--- src/rtl/status_interrupt_unit.sv ---
// Processor status register P with flag commit, IRQ/NMI synchronisation and the interrupt request handshake.
// Optional WAI stall support is compiled in when STATUS_WAI_EN is defined.
module status_interrupt_unit #(
  parameter int          SYNC_STAGES = 2,
  parameter logic [7:0]  RESET_P     = 8'h34,
  parameter logic [15:0] NMI_VECTOR  = 16'hFFFA,
  parameter logic [15:0] IRQ_VECTOR  = 16'hFFFE
) (
  input  logic        clk,
  input  logic        rst_n,
  input  logic [7:0]  flags_out,
  input  logic [7:0]  flags_ena,
  input  logic        flags_wr,
  input  logic        p_load,
  input  logic [7:0]  p_load_data,
  input  logic        push_b,
  input  logic        instr_done,
  input  logic        int_ack,
  input  logic        irq_n,
  input  logic        nmi_n,
  input  logic        wai_req,
  output logic [7:0]  flags_in,
  output logic [7:0]  p_push,
  output logic        int_req,
  output logic        int_is_nmi,
  output logic [15:0] int_vector,
  output logic        wai_halt
);

`ifdef STATUS_WAI_EN
  typedef enum logic [1:0] {IDLE, REQ, SVC, WAIT} state_t;
`else
  typedef enum logic [1:0] {IDLE, REQ, SVC} state_t;
`endif

  state_t state_q, state_nxt;

  logic [7:0]             p_q, p_nxt;
  logic [SYNC_STAGES-1:0] irq_sync, nmi_sync;
  logic                   irq_s, nmi_s, nmi_s_d;
  logic                   nmi_fall, nmi_latch_q;
  logic                   i_eff_q, irq_pend;
  logic                   int_is_nmi_q, nmi_sel_nxt;
  logic                   ack_req;

`ifndef STATUS_WAI_EN
  logic unused_wai_req;
  assign unused_wai_req = wai_req;
`endif

  assign irq_s    = irq_sync[SYNC_STAGES-1];
  assign nmi_s    = nmi_sync[SYNC_STAGES-1];
  assign nmi_fall = nmi_s_d & ~nmi_s;
  assign irq_pend = ~irq_s & ~i_eff_q;
  assign ack_req  = (state_q == REQ) & int_ack;

  // Bits 5 and 4 are held at 1 so the register reads back exactly as flags_in.
  always_comb begin
    p_nxt = p_q;
    if (flags_wr) p_nxt = (p_q & ~flags_ena) | (flags_out & flags_ena);
    if (p_load)   p_nxt = p_load_data;
    if (ack_req)  p_nxt[2] = 1'b1;
    p_nxt[5:4] = 2'b11;
  end

  always_ff @(posedge clk or negedge rst_n) begin
    if (!rst_n) begin
      p_q          <= RESET_P | 8'h30;
      irq_sync     <= '1;
      nmi_sync     <= '1;
      nmi_s_d      <= 1'b1;
      nmi_latch_q  <= 1'b0;
      i_eff_q      <= 1'b1;
      int_is_nmi_q <= 1'b0;
    end else begin
      p_q          <= p_nxt;
      irq_sync     <= {irq_sync[SYNC_STAGES-2:0], irq_n};
      nmi_sync     <= {nmi_sync[SYNC_STAGES-2:0], nmi_n};
      nmi_s_d      <= nmi_s;
      // A fresh edge coinciding with the NMI acknowledge keeps the latch set.
      nmi_latch_q  <= nmi_fall | (nmi_latch_q & ~(ack_req & int_is_nmi_q));
      if (instr_done) i_eff_q <= p_q[2];
      int_is_nmi_q <= nmi_sel_nxt;
    end
  end

  always_ff @(posedge clk or negedge rst_n) begin
    if (!rst_n) state_q <= IDLE;
    else        state_q <= state_nxt;
  end

  always_comb begin
    state_nxt   = state_q;
    nmi_sel_nxt = int_is_nmi_q;
    case (state_q)
      IDLE: begin
        if (instr_done && (nmi_latch_q || irq_pend)) begin
          state_nxt   = REQ;
          nmi_sel_nxt = nmi_latch_q;
        end
`ifdef STATUS_WAI_EN
        else if (wai_req) begin
          state_nxt = WAIT;
        end
`endif
      end
      REQ: begin
        if (int_ack) state_nxt = SVC;
      end
      SVC: begin
        if (instr_done) state_nxt = IDLE;
      end
`ifdef STATUS_WAI_EN
      // Any asserted interrupt line wakes the core; only unmasked ones vector.
      WAIT: begin
        if (nmi_latch_q || !irq_s) begin
          if (nmi_latch_q || irq_pend) begin
            state_nxt   = REQ;
            nmi_sel_nxt = nmi_latch_q;
          end else begin
            state_nxt = IDLE;
          end
        end
      end
`endif
      default: state_nxt = IDLE;
    endcase
  end

  assign flags_in   = p_q;
  assign p_push     = {p_q[7:6], 1'b1, push_b, p_q[3:0]};
  assign int_req    = (state_q == REQ);
  assign int_is_nmi = int_is_nmi_q;
  assign int_vector = int_is_nmi_q ? NMI_VECTOR : IRQ_VECTOR;
`ifdef STATUS_WAI_EN
  assign wai_halt   = (state_q == WAIT);
`else
  assign wai_halt   = 1'b0;
`endif

endmodule

--- config.mk ---
export PLATFORM = ihp-sg13g2
export DESIGN_NAME = status_interrupt_unit
export DESIGN_NICKNAME = d
export VERILOG_FILES = /design/src/rtl/status_interrupt_unit.sv
export SDC_FILE = /design/constraint.sdc
export NUM_CORES = 1
export LEC_CHECK = 0
export BUFFER_PORTS_ARGS = -buffer_cell sg13g2_buf_2
export CAP_MARGIN = 20
export CORE_AREA = 30 30 93 96
export CTS_CLUSTER_SIZE = 6
export DETAILED_ROUTE_END_ITERATION = 10
export DIE_AREA = 0 0 123 126
export PLACE_DENSITY_LB_ADDON = 0.1
export SYNTH_ARGS = -nofsm -noshare
export SYNTH_HDL_FRONTEND = slang
export SYNTH_SLANG_ARGS = --single-unit
--- constraint.sdc ---
create_clock -name clk -period 0.8 [get_ports clk]
set_input_delay 0.16 -clock clk [delete_from_list [all_inputs] [get_ports clk]]
set_output_delay 0.16 -clock clk [all_outputs]
set_load 0.005 [all_outputs]
==> out/results.md, run 1 <==
| Result | This run | Unit |
|---|---|---|
| PnR Total Power | 2.03 | mW |
| Standard-cell row count | 17 | - |
| Filler cell count in the final layout | 262 | - |
| Worst r2r src | state_q[0] | - |
| Share of post-route cells with drive strength above 1 | 0.424 | - |
| Worst Setup Path Type | flop to output pin | - |
| Die width | 123 | um |
| Clock Pin Slew Worst Setup and Hold Paths | 0.05 | ns |
| Worst Reg-to-Reg Cells | 4 | - |
| Detailed-routing wirelength on Metal2 | 2130 | um |
| Maximum buffer depth of the clock tree | 2 | - |
| Number of max-fanout violations in the final report | 0 | - |
| Iter 0 DRT Violations | 26 | - |
| Number of vias per cell after detailed routing | 4.30 | - |
| Post-CTS Hold Fix Bufs | 0 | - |
| Worst Setup End Kind | output pin | - |
| Crit share post-route | 0.925 | - |
| Top cell type's share of synthesized area | 0.531 | - |
| Crit Path Max Fanout | 4 | - |
| Outcome | finished, final reports clean | - |
| Number of remaining DRC errors | 0 | - |
| Commonest non-fill, non-tap cell in the layout | buf_2 | - |
| Root buffer cell | buf_2 | - |
| Final total negative setup slack | 0 | ns |
| Dpl hpwl | 3270 | um |
| Floorplan core area | 4010 | um2 |
| Placer congestion estimate | 0.566 | - |
| Crit-path cells | nor2b_2, buf_2 | - |
| Wirelength per Cell | 30.0 | um |
| Power density over the cells | 1100 | nW/um2 |
| Post-synthesis cell type count | 17 | - |
| Number of max-slew violations in the final report | 0 | - |
| Metal3 Wirelength | 1600 | um |
| First-pass GRT wire length | 5410 | um |
| Total CTS buffers | 5 | - |
| Tot GR Track Use | 0.0352 | - |
| CTS tree | built | - |
| Bufs and invs on worst path | 1 | - |
| Commonest cells after routing, fill and taps aside | buf_2 (45), tiehi (17), dfrbpq_1 (15) | - |
| Drt first pass iters | 4 | - |
| Worst path required time | 0.64 | ns |
| Die height | 126 | um |
| Hold violation total from the final report | 0 | - |
| Number of maximum-capacitance constraint violations | 0 | - |
| P_leak | 141 | nW |
| Stage delay of the slowest cell on the critical path | 0.20 | ns |
| End-of-flow core utilization | 0.462 | - |
| Arrival time reported for the critical path endpoint | 0.58 | ns |
| Setup crit start | state_q[0] | - |
| Tap cell instance count | 0 | - |
| Final WL | 3750 | um |
| Maximum VDD drop | 4.67 | mV |
| Die Outline Area | 15,500 | um2 |
| Cell area after synthesis | 1480 | um2 |
| Antenna violations before repair | 0 | - |
| Worst slew margin relative to its limit | 0.956 | - |
| Gate family responsible for the most delay along the worst path | flip-flops | - |
| Gate count after technology mapping | 86 | - |
| Remaining number of nets flagged by the antenna check after routing | 0 | - |
| Synthesis Warnings | 1 | - |
| Type of the worst min-delay path | input port to flop | - |
| Diode insertion count for antenna repair | 0 | - |
| Unrepaired setup endpoints after global routing | no | - |
| Number of buffer cells added on primary ports | 40 | - |
| Per-instance average area after synthesis | 17.2 | um2 |
| Final nets | 161 | - |
| Via count of the first global-routing pass | 656 | - |
| Wire length on Metal4 | 28 | um |
| Maximum number of pins on one net before global-route repair | 9 | - |
| Tmin final | 0.740 | ns |
| Master of the slowest instance on the critical path | dfrbpq_2 | - |
| Portion of the post-synthesis area used by sequential elements | 0.531 | - |
| Layout area overhead | 25.5 | % |
| Overall via count from detail_route | 537 | - |
| Total global routing overflow | 0 | - |
| Least-Margin Pin Slew | 0.111 | ns |
| Count of pins on the block boundary | 69 | - |
| Highest clock rate | 1350 | MHz |
| Total number of cells along the worst setup path | 2 | - |
| Layout Skew | 0.00256 | ns |
| Library cell occupying the most area in the post-synthesis netlist | dfrbpq_1 | - |
| H-tree levels | 2 | - |
| Count of cells along the worst hold path | 2 | - |
| Skew-Pair Late Insertion Delay | 0.18 | ns |
| Register bit count reported by yosys | 16 | - |
| Critical Path Source Type | flop | - |
| Cells taking the most area after synthesis | dfrbpq_1 (53%), mux2_1 (14%), buf_1 (13%), nand2_2 (3.7%), o21ai_1 (2.5%) | - |
| Clk sink count | 16 | - |
| Total setup violations reported at the end of the flow | 0 | - |
| Initial core utilization | 0.368 | - |
| Hold Path Origin | nmi_n | - |
-- cell type report --
type	count	area (um2)	area share
Sequential cell	16	786	0.425
Multi-Input combinational cell	35	450	0.243
Timing Repair Buffer	44	399	0.216
Tie cell	19	138	0.0745
Clock buffer	5	45.4	0.0245
Inverter	6	32.7	0.0176
-- flip-flops by register name, indices dropped and copies added, names as in the netlist --
name and cells:
flags_in 6, i_eff_q 1, int_is_nmi 1, irq_sync 2, nmi_latch_q 1, nmi_s_d 1, nmi_sync 2, state_q 2
-- worst reg2reg max path: stages (launching register included) --
cell	delay [ns]
dfrbpq_2	0.20
buf_1	0.09
nor2_1	0.08
and4_1	0.17
o21ai_1	0.05
-- Yosys cell counts --
master    count
and4_1        1
nand3b_1      2
o21ai_1       4
tielo         1
dfrbpq_1     16
a22oi_1       2
nand3_1       2
buf_1        26
nor2_1        2
nand2_2       5
mux2_1       11
nor2b_1       2
tiehi         1
nand2b_1      2
buf_2         1
a21o_1        2
inv_1         6
-- power by group --
group	switching (mW)	total (mW)	internal (mW)
Clock	0.165	0.288	0.123
Combinational	0.179	0.418	0.239
Sequential	0.0673	1.32	1.26
Total	0.411	2.03	1.62
-- stage by stage --
step	area [um2]	setup WS, ns	hold WS (ns)	instances
floorplan	1600	0.203	0.184	103
global placement	1790	0.0914	0.184	118
detailed placement	1790	0.0864	0.184	118
CTS	1840	0.0130	0.0702	123
global route	1850	0.0133	0.0581	125
finish	1850	0.0602	0.0827	125
-- kinds of logic after synthesis --
logic type	after synthesis	share of synthesized area
multiplexers	11	0.135
AND/OR/NAND/NOR	16	0.111
AO/OA/AOI/OAI	8	0.0565
other	2	0.00984
buffers and inverters	33	0.156
flip-flops	16	0.531
-- final timing paths --
| kind | slack [ns] | end |
|---|---|---|
| max reg2reg | 0.10 | int_is_nmi |
| max in group asynchronous | 0.41 | int_is_nmi |
| min reg2reg | 0.20 | irq_sync[1] |
| max | 0.06 | int_req |
| min in group asynchronous | 0.22 | flags_in[3] |
| min | 0.08 | nmi_sync[0] |
-- per-layer routing --
metal,part of all wire,GRT usage,vias up
Metal2,0.57,0.0914,207
Metal1,-,-,326
Metal3,0.43,0.0540,4
Metal4,0.0075,0,0
Metal5,0,0,-
-- timing repair --
item / CTS / global route
setup buffers: 0 / 2
resized for setup: 2 / 0
endpoints found under the setup margin: 1 / 1
gates cloned: 0 / 0
(Power assumes the default switching activity.)
==> run 2: changes to the inputs <==
- CTS_BUF_LIST: not set -> sg13g2_buf_2 sg13g2_buf_4 sg13g2_buf_8
- PLACE_DENSITY: not set -> 0.74
- PLACE_DENSITY_LB_ADDON: 0.1 -> not set
==> out/results.md, run 2 (synthesis gave the netlist of run 1 again) <==
| Result | This run | Unit | vs previous |
|---|---|---|---|
| Via count of the first global-routing pass | 653 | - | was 656 |
| Total global routing overflow | 0 | - | unchanged |
| Highest clock rate | 1300 | MHz | was 1350 MHz |
| Wirelength per Cell | 31.4 | um | was 30.0 um |
| Largest register FFs | 6 | - | unchanged |
| Count of pins on the block boundary | 69 | - | unchanged |
| Die width | 123 | um | unchanged |
| Post-CTS Hold Fix Bufs | 0 | - | unchanged |
| Worst Setup Path Type | flop to output pin | - | unchanged |
| Number of maximum-capacitance constraint violations | 0 | - | unchanged |
| Crit Path Max Fanout | 5 | - | was 4 |
| Outcome | finished, final reports clean | - | unchanged |
| Psw | 0.428 | mW | was 0.411 mW |
| Post-route non-filler standard cell count | 126 | - | was 125 |
| Number of max-slew violations in the final report | 0 | - | unchanged |
| Hold violation total from the final report | 0 | - | unchanged |
| Sequential group share of total power | 0.645 | - | was 0.652 |
| Commonest non-fill, non-tap cell in the layout | buf_2 | - | unchanged |
| Critical Path Source Type | flop | - | unchanged |
| Layout area overhead | 26.6 | % | was 25.5% |
| Final WL | 3960 | um | was 3750 um |
| Gate power share | 0.216 | - | was 0.206 |
| Master of the slowest instance on the critical path | dfrbpq_2 | - | unchanged |
| Total setup violations reported at the end of the flow | 0 | - | unchanged |
| Clock Pin Slew Worst Setup and Hold Paths | 0.05 | ns | about the same |
| Post-Place Cells | 118 | - | unchanged |
| Power density over the cells | 1100 | nW/um2 | about the same |
| Worst path required time | 0.64 | ns | about the same |
| CTS tree | built | - | unchanged |
| Type of the worst min-delay path | input port to flop | - | unchanged |
| Die height | 126 | um | unchanged |
| First-pass GRT wire length | 5410 | um | unchanged |
| Worst Setup End Kind | output pin | - | unchanged |
| Arrival time reported for the critical path endpoint | 0.61 | ns | was 0.58 ns |
| Total CTS buffers | 5 | - | unchanged |
| Worst slew margin relative to its limit | 0.954 | - | was 0.956 |
| Iter 0 DRT Violations | 25 | - | was 26 |
| Root buffer cell | buf_2 | - | unchanged |
| Initial core utilization | 0.368 | - | unchanged |
| Design internal power | 1.63 | mW | was 1.62 mW |
| Fraction of power spent switching nets | 0.208 | - | was 0.203 |
| Tot GR Track Use | 0.0354 | - | was 0.0352 |
| Crit-path cells | nor2b_2, buf_2 | - | unchanged |
| Maximum buffer depth of the clock tree | 2 | - | unchanged |
| Die Outline Area | 15,500 | um2 | unchanged |
| Power share of the clock group | 0.139 | - | was 0.142 |
| Crit share post-route | 0.958 | - | was 0.925 |
| Antenna violations before repair | 0 | - | unchanged |
| Tap cell instance count | 0 | - | unchanged |
| Dpl hpwl | 3410 | um | was 3270 um |
| H-tree levels | 2 | - | unchanged |
| Post-route design area | 1870 | um2 | was 1850 um2 |
| Placement-stage cell area | 1790 | um2 | about the same |
| Bufs and invs on worst path | 1 | - | unchanged |
| Maximum VDD drop | 8.55 | mV | was 4.67 mV |
| P_leak | 142 | nW | was 141 nW |
| Final nets | 162 | - | was 161 |
| Clk sink count | 16 | - | unchanged |
| Number of buffer cells added on primary ports | 40 | - | unchanged |
| Placer congestion estimate | 0.604 | - | was 0.566 |
| Layout Skew | 0.00808 | ns | was 0.00256 ns |
| Drt first pass iters | 3 | - | was 4 |
| Detailed-routing wirelength on Metal2 | 2050 | um | was 2130 um |
| Commonest cells after routing, fill and taps aside | buf_2 (45), tiehi (17), dfrbpq_1 (15) | - | unchanged |
| Least-Margin Pin Slew | 0.115 | ns | was 0.111 ns |
| Metal3 Wirelength | 1910 | um | was 1600 um |
| Tmin final | 0.767 | ns | was 0.740 ns |
| Gate family responsible for the most delay along the worst path | flip-flops | - | unchanged |
| Overall via count from detail_route | 581 | - | was 537 |
| Share of post-route cells with drive strength above 1 | 0.421 | - | was 0.424 |
| Skew-Pair Late Insertion Delay | 0.18 | ns | about the same |
| Wire length on Metal4 | 4 | um | was 28 um |
| Floorplan core area | 4010 | um2 | unchanged |
| Stage delay of the slowest cell on the critical path | 0.21 | ns | was 0.20 ns |
| Remaining number of nets flagged by the antenna check after routing | 0 | - | unchanged |
| Number of remaining DRC errors | 0 | - | unchanged |
| Standard-cell row count | 17 | - | unchanged |
| Maximum number of pins on one net before global-route repair | 9 | - | unchanged |
| Number of max-fanout violations in the final report | 0 | - | unchanged |
| Diode insertion count for antenna repair | 0 | - | unchanged |
| Number of vias per cell after detailed routing | 4.61 | - | was 4.30 |
## run 2: path summary, 6_finish.rpt
check | slack (ns) | end | start | depth (start not counted)
worst max-delay path | 0.03 | int_req | state_q[0] | 2
max in group asynchronous | 0.42 | flags_in[3] | rst_n | 2
worst max register to register | 0.07 | nmi_latch_q | state_q[0] | 4
worst min-delay path | 0.08 | irq_sync[0] | irq_n | 2
min in group asynchronous | 0.22 | state_q[0] | rst_n | 1
worst min register to register | 0.20 | irq_sync[1] | irq_sync[0] | 0
## run 2: cell type report
| type | count | area (um2) |
|---|---|---|
| Multi-Input combinational cell | 35 | 450 |
| Sequential cell | 16 | 786 |
| Clock buffer | 5 | 45.4 |
| Timing Repair Buffer | 45 | 415 |
| Tie cell | 19 | 138 |
| Fill cell | 254 | 2140 |
| Inverter | 6 | 32.7 |
## run 2: power groups by stage
| stage | Sequential [mW] | Clock (mW) | Combinational, mW |
|---|---|---|---|
| after floorplan | 1.32 | 0 | 0.226 |
| after global placement | 1.33 | 0 | 0.390 |
| after detailed placement | 1.33 | 0 | 0.402 |
| after CTS | 1.33 | 0.292 | 0.406 |
| after global routing | 1.33 | 0.321 | 0.497 |
| final | 1.33 | 0.286 | 0.443 |
## run 2: through the flow
step	setup WS [ns]	utilization	setup TNS, ns	hold WS [ns]	total power, mW
finish	0.0333	0.466	0	0.0840	2.05
global route	-0.0105	0.466	-0.0105	0.0642	2.15
CTS	0.0150	0.459	0	0.0802	2.02
detailed placement	0.0556	0.448	0	0.184	1.74
global placement	0.0905	0.448	0	0.184	1.72
floorplan	0.203	-	0	0.184	1.55
## run 2: what timing repair did
action	4_1_cts	5_1_grt
endpoints found under the setup margin	1	1
setup buffers	0	3
gates resized for setup	1	1
pin swaps	0	0
## run 2: routing by layer
| metal | GRT usage | up-vias | part of all wire |
|---|---|---|---|
| Metal5 | 0 | - | 0 |
| Metal1 | - | 328 | - |
| Metal2 | 0.0828 | 251 | 0.52 |
| Metal3 | 0.0612 | 2 | 0.48 |
| Metal4 | 0 | 0 | 0.0010 |
## run 2: worst register-to-register path, stage by stage, from the launching register on
cell and delay (ns):
dfrbpq_2 0.21, buf_1 0.09, nand3b_1 0.13, o21ai_1 0.12, o21ai_1 0.06
==> run 3: changes to the inputs <==
==> constraint.sdc (replaced) <==
create_clock -name clk -period 0.8 [get_ports clk]
set_input_delay 0.04 -clock clk [delete_from_list [all_inputs] [get_ports clk]]
set_output_delay 0.04 -clock clk [all_outputs]
set_load 0.005 [all_outputs]
==> out/results.md, run 3 (synthesis gave the netlist of run 1 again) <==
| Result | This run | Unit | vs previous |
|---|---|---|---|
| Post-CTS Hold Fix Bufs | 2 | - | was 0 |
| Share of post-route cells with drive strength above 1 | 0.400 | - | was 0.421 |
| Antenna violations before repair | 0 | - | unchanged |
| Initial core utilization | 0.368 | - | unchanged |
| Commonest non-fill, non-tap cell in the layout | buf_2 | - | unchanged |
| Standard-cell row count | 17 | - | unchanged |
| Unrepaired setup endpoints after global routing | no | - |  |
| Overall via count from detail_route | 571 | - | was 581 |
| PnR Total Power | 2.01 | mW | was 2.05 mW |
| Design internal power | 1.60 | mW | was 1.63 mW |
| Layout area overhead | 25.8 | % | was 26.6% |
| Psw | 0.417 | mW | was 0.428 mW |
| Worst Setup End Kind | output pin | - | unchanged |
| Arrival time reported for the critical path endpoint | 0.66 | ns | was 0.61 ns |
| Power density over the cells | 1080 | nW/um2 | was 1100 nW/um2 |
| Remaining number of nets flagged by the antenna check after routing | 0 | - | unchanged |
| Tap cell instance count | 0 | - | unchanged |
| Crit Path Max Fanout | 6 | - | was 5 |
| Highest clock rate | 1430 | MHz | was 1300 MHz |
| Least-Margin Pin Slew | 0.212 | ns | was 0.115 ns |
| Placer congestion estimate | 0.603 | - | was 0.604 |
| Stage delay of the slowest cell on the critical path | 0.24 | ns | was 0.21 ns |
| Count of instances resized after the clock tree is built | 0 | - | was 1 |
| Crit share post-route | 0.875 | - | was 0.958 |
| First-pass GRT wire length | 5490 | um | was 5410 um |
| Number of remaining DRC errors | 0 | - | unchanged |
| Endpoint of the most critical setup path | int_req | - | unchanged |
| Worst Reg-to-Reg Cells | 3 | - | was 4 |
| Iter 0 DRT Violations | 15 | - | was 25 |
| Maximum VDD drop | 6.56 | mV | was 8.55 mV |
| Clock Pin Slew Worst Setup and Hold Paths | 0.05 | ns | about the same |
| Worst r2r src | state_q[1] | - | was state_q[0] |
| Number of max-slew violations in the final report | 0 | - | unchanged |
| Critical Path Source Type | flop | - | unchanged |
| Sequential group share of total power | 0.659 | - | was 0.645 |
| H-tree levels | 2 | - | unchanged |
| Hold violation total from the final report | 0 | - | unchanged |
| Count of pins on the block boundary | 69 | - | unchanged |
| Skew-Pair Late Insertion Delay | 0.17 | ns | was 0.18 ns |
| Number of buffer cells added on primary ports | 40 | - | unchanged |
| Die height | 126 | um | unchanged |
| CTS tree | built | - | unchanged |
| Master of the slowest instance on the critical path | dfrbpq_1 | - | was dfrbpq_2 |
| Worst hold slack across all endpoints | 0.0288 | ns | was 0.0840 ns |
| Total CTS buffers | 5 | - | unchanged |
| Tot GR Track Use | 0.0346 | - | was 0.0354 |
| Largest register FFs | 6 | - | unchanged |
| Clk sink count | 16 | - | unchanged |
| FF-to-FF setup slack | 0.11 | ns | was 0.07 ns |
| Layout Skew | 0.00469 | ns | was 0.00808 ns |
| Post-route non-filler standard cell count | 125 | - | was 126 |
| Drt first pass iters | 3 | - | unchanged |
| Tmin final | 0.700 | ns | was 0.767 ns |
| Setup crit start | state_q[0] | - | unchanged |
| P_leak | 143 | nW | was 142 nW |
| Type of the worst min-delay path | input port to flop | - | unchanged |
| Power share of the clock group | 0.141 | - | was 0.139 |
| Die Outline Area | 15,500 | um2 | unchanged |
| Worst slew margin relative to its limit | 0.915 | - | was 0.954 |
| Root buffer cell | buf_2 | - | unchanged |
| Number of max-fanout violations in the final report | 0 | - | unchanged |
| Total number of cells along the worst setup path | 2 | - | unchanged |
| Gate power share | 0.200 | - | was 0.216 |
| Total global routing overflow | 0 | - | unchanged |
| Maximum number of pins on one net before global-route repair | 9 | - | unchanged |
| Diode insertion count for antenna repair | 0 | - | unchanged |
| Die width | 123 | um | unchanged |
| Gate family responsible for the most delay along the worst path | flip-flops | - | unchanged |
| Wirelength per Cell | 31.3 | um | was 31.4 um |
| Outcome | finished, final reports clean | - | unchanged |
| Number of maximum-capacitance constraint violations | 0 | - | unchanged |
| Via count of the first global-routing pass | 655 | - | was 653 |
| Final nets | 161 | - | was 162 |
| Bufs and invs on worst path | 1 | - | unchanged |
| Maximum buffer depth of the clock tree | 2 | - | unchanged |
| Commonest cells after routing, fill and taps aside | buf_2 (45), tiehi (17), dfrbpq_1 (16) | - | was buf_2 (45), tiehi (17), dfrbpq_1 (15) |
| Floorplan core area | 4010 | um2 | unchanged |
| Total setup violations reported at the end of the flow | 0 | - | unchanged |
| Dpl hpwl | 3440 | um | was 3410 um |
| Capturing point of the worst reg2reg path | nmi_latch_q | - | unchanged |
| Post-Place Cells | 118 | - | unchanged |
| Final WL | 3910 | um | was 3960 um |
| Worst Setup Path Type | flop to output pin | - | unchanged |
| Fraction of power spent switching nets | 0.207 | - | was 0.208 |
| Worst path required time | 0.76 | ns | was 0.64 ns |
| Total setup buffers inserted after CTS | 0 | - | unchanged |
| Final total negative setup slack | 0 | ns | unchanged |
| Number of vias per cell after detailed routing | 4.57 | - | was 4.61 |
| Crit-path cells | nor2b_1, buf_2 | - | was nor2b_2, buf_2 |
| Filler cell count in the final layout | 253 | - | was 254 |
-- run 3: worst min path at each step --
| stage | to | cells past startpoint | slack, ns | from |
|---|---|---|---|---|
| 2_1_floorplan | irq_sync[0] | 1 | 0.09 | irq_n |
| 3_3_place_gp | p_push[4] | 0 | 0.08 | push_b |
| 3_5_place_dp | p_push[4] | 0 | 0.08 | push_b |
| 4_1_cts | flags_in[2] | 2 | 0.02 | int_ack |
| 5_1_grt | flags_in[2] | 2 | 0.007 | int_ack |
| 6_report | flags_in[2] | 2 | 0.03 | int_ack |
-- run 3: power by group through the flow --
stage | clock [mW] | combinational [mW] | sequential [mW]
finish | 0.284 | 0.403 | 1.33
detailed placement | 0 | 0.399 | 1.34
floorplan | 0 | 0.226 | 1.32
global placement | 0 | 0.386 | 1.33
global route | 0.326 | 0.449 | 1.34
CTS | 0.296 | 0.405 | 1.33
-- run 3: area by class of cell --
| class | count | area, um2 | area share |
|---|---|---|---|
| clock buffer | 5 | 45.4 | 0.0244 |
| inverter | 6 | 32.7 | 0.0176 |
| multi-input combinational | 35 | 446 | 0.240 |
| sequential | 16 | 784 | 0.422 |
| tie | 19 | 138 | 0.0743 |
| timing repair buffer | 44 | 410 | 0.221 |
-- run 3: layer usage --
metal / share of wire / track usage / routed length, um
Metal2: 0.51 / 0.0780 / 1990
Metal5: 0 / 0 / 0
Metal4: 0.0051 / 0 / 20
Metal3: 0.49 / 0.0621 / 1900
-- run 3: worst register-to-register path, stage delays in order, from the launching register on --
cell      delay [ns]
dfrbpq_1        0.22
nand3b_1        0.16
o21ai_1         0.13
o21ai_1         0.06
-- run 3: metrics by stage --
stage               worst slack (ns)  area, um2  utilization
finish                        0.0998       1860        0.463
global route                  0.0216       1860        0.463
CTS                           0.0847       1860        0.463
detailed placement             0.131       1780        0.443
global placement               0.177       1780        0.443
floorplan                      0.203       1600            -
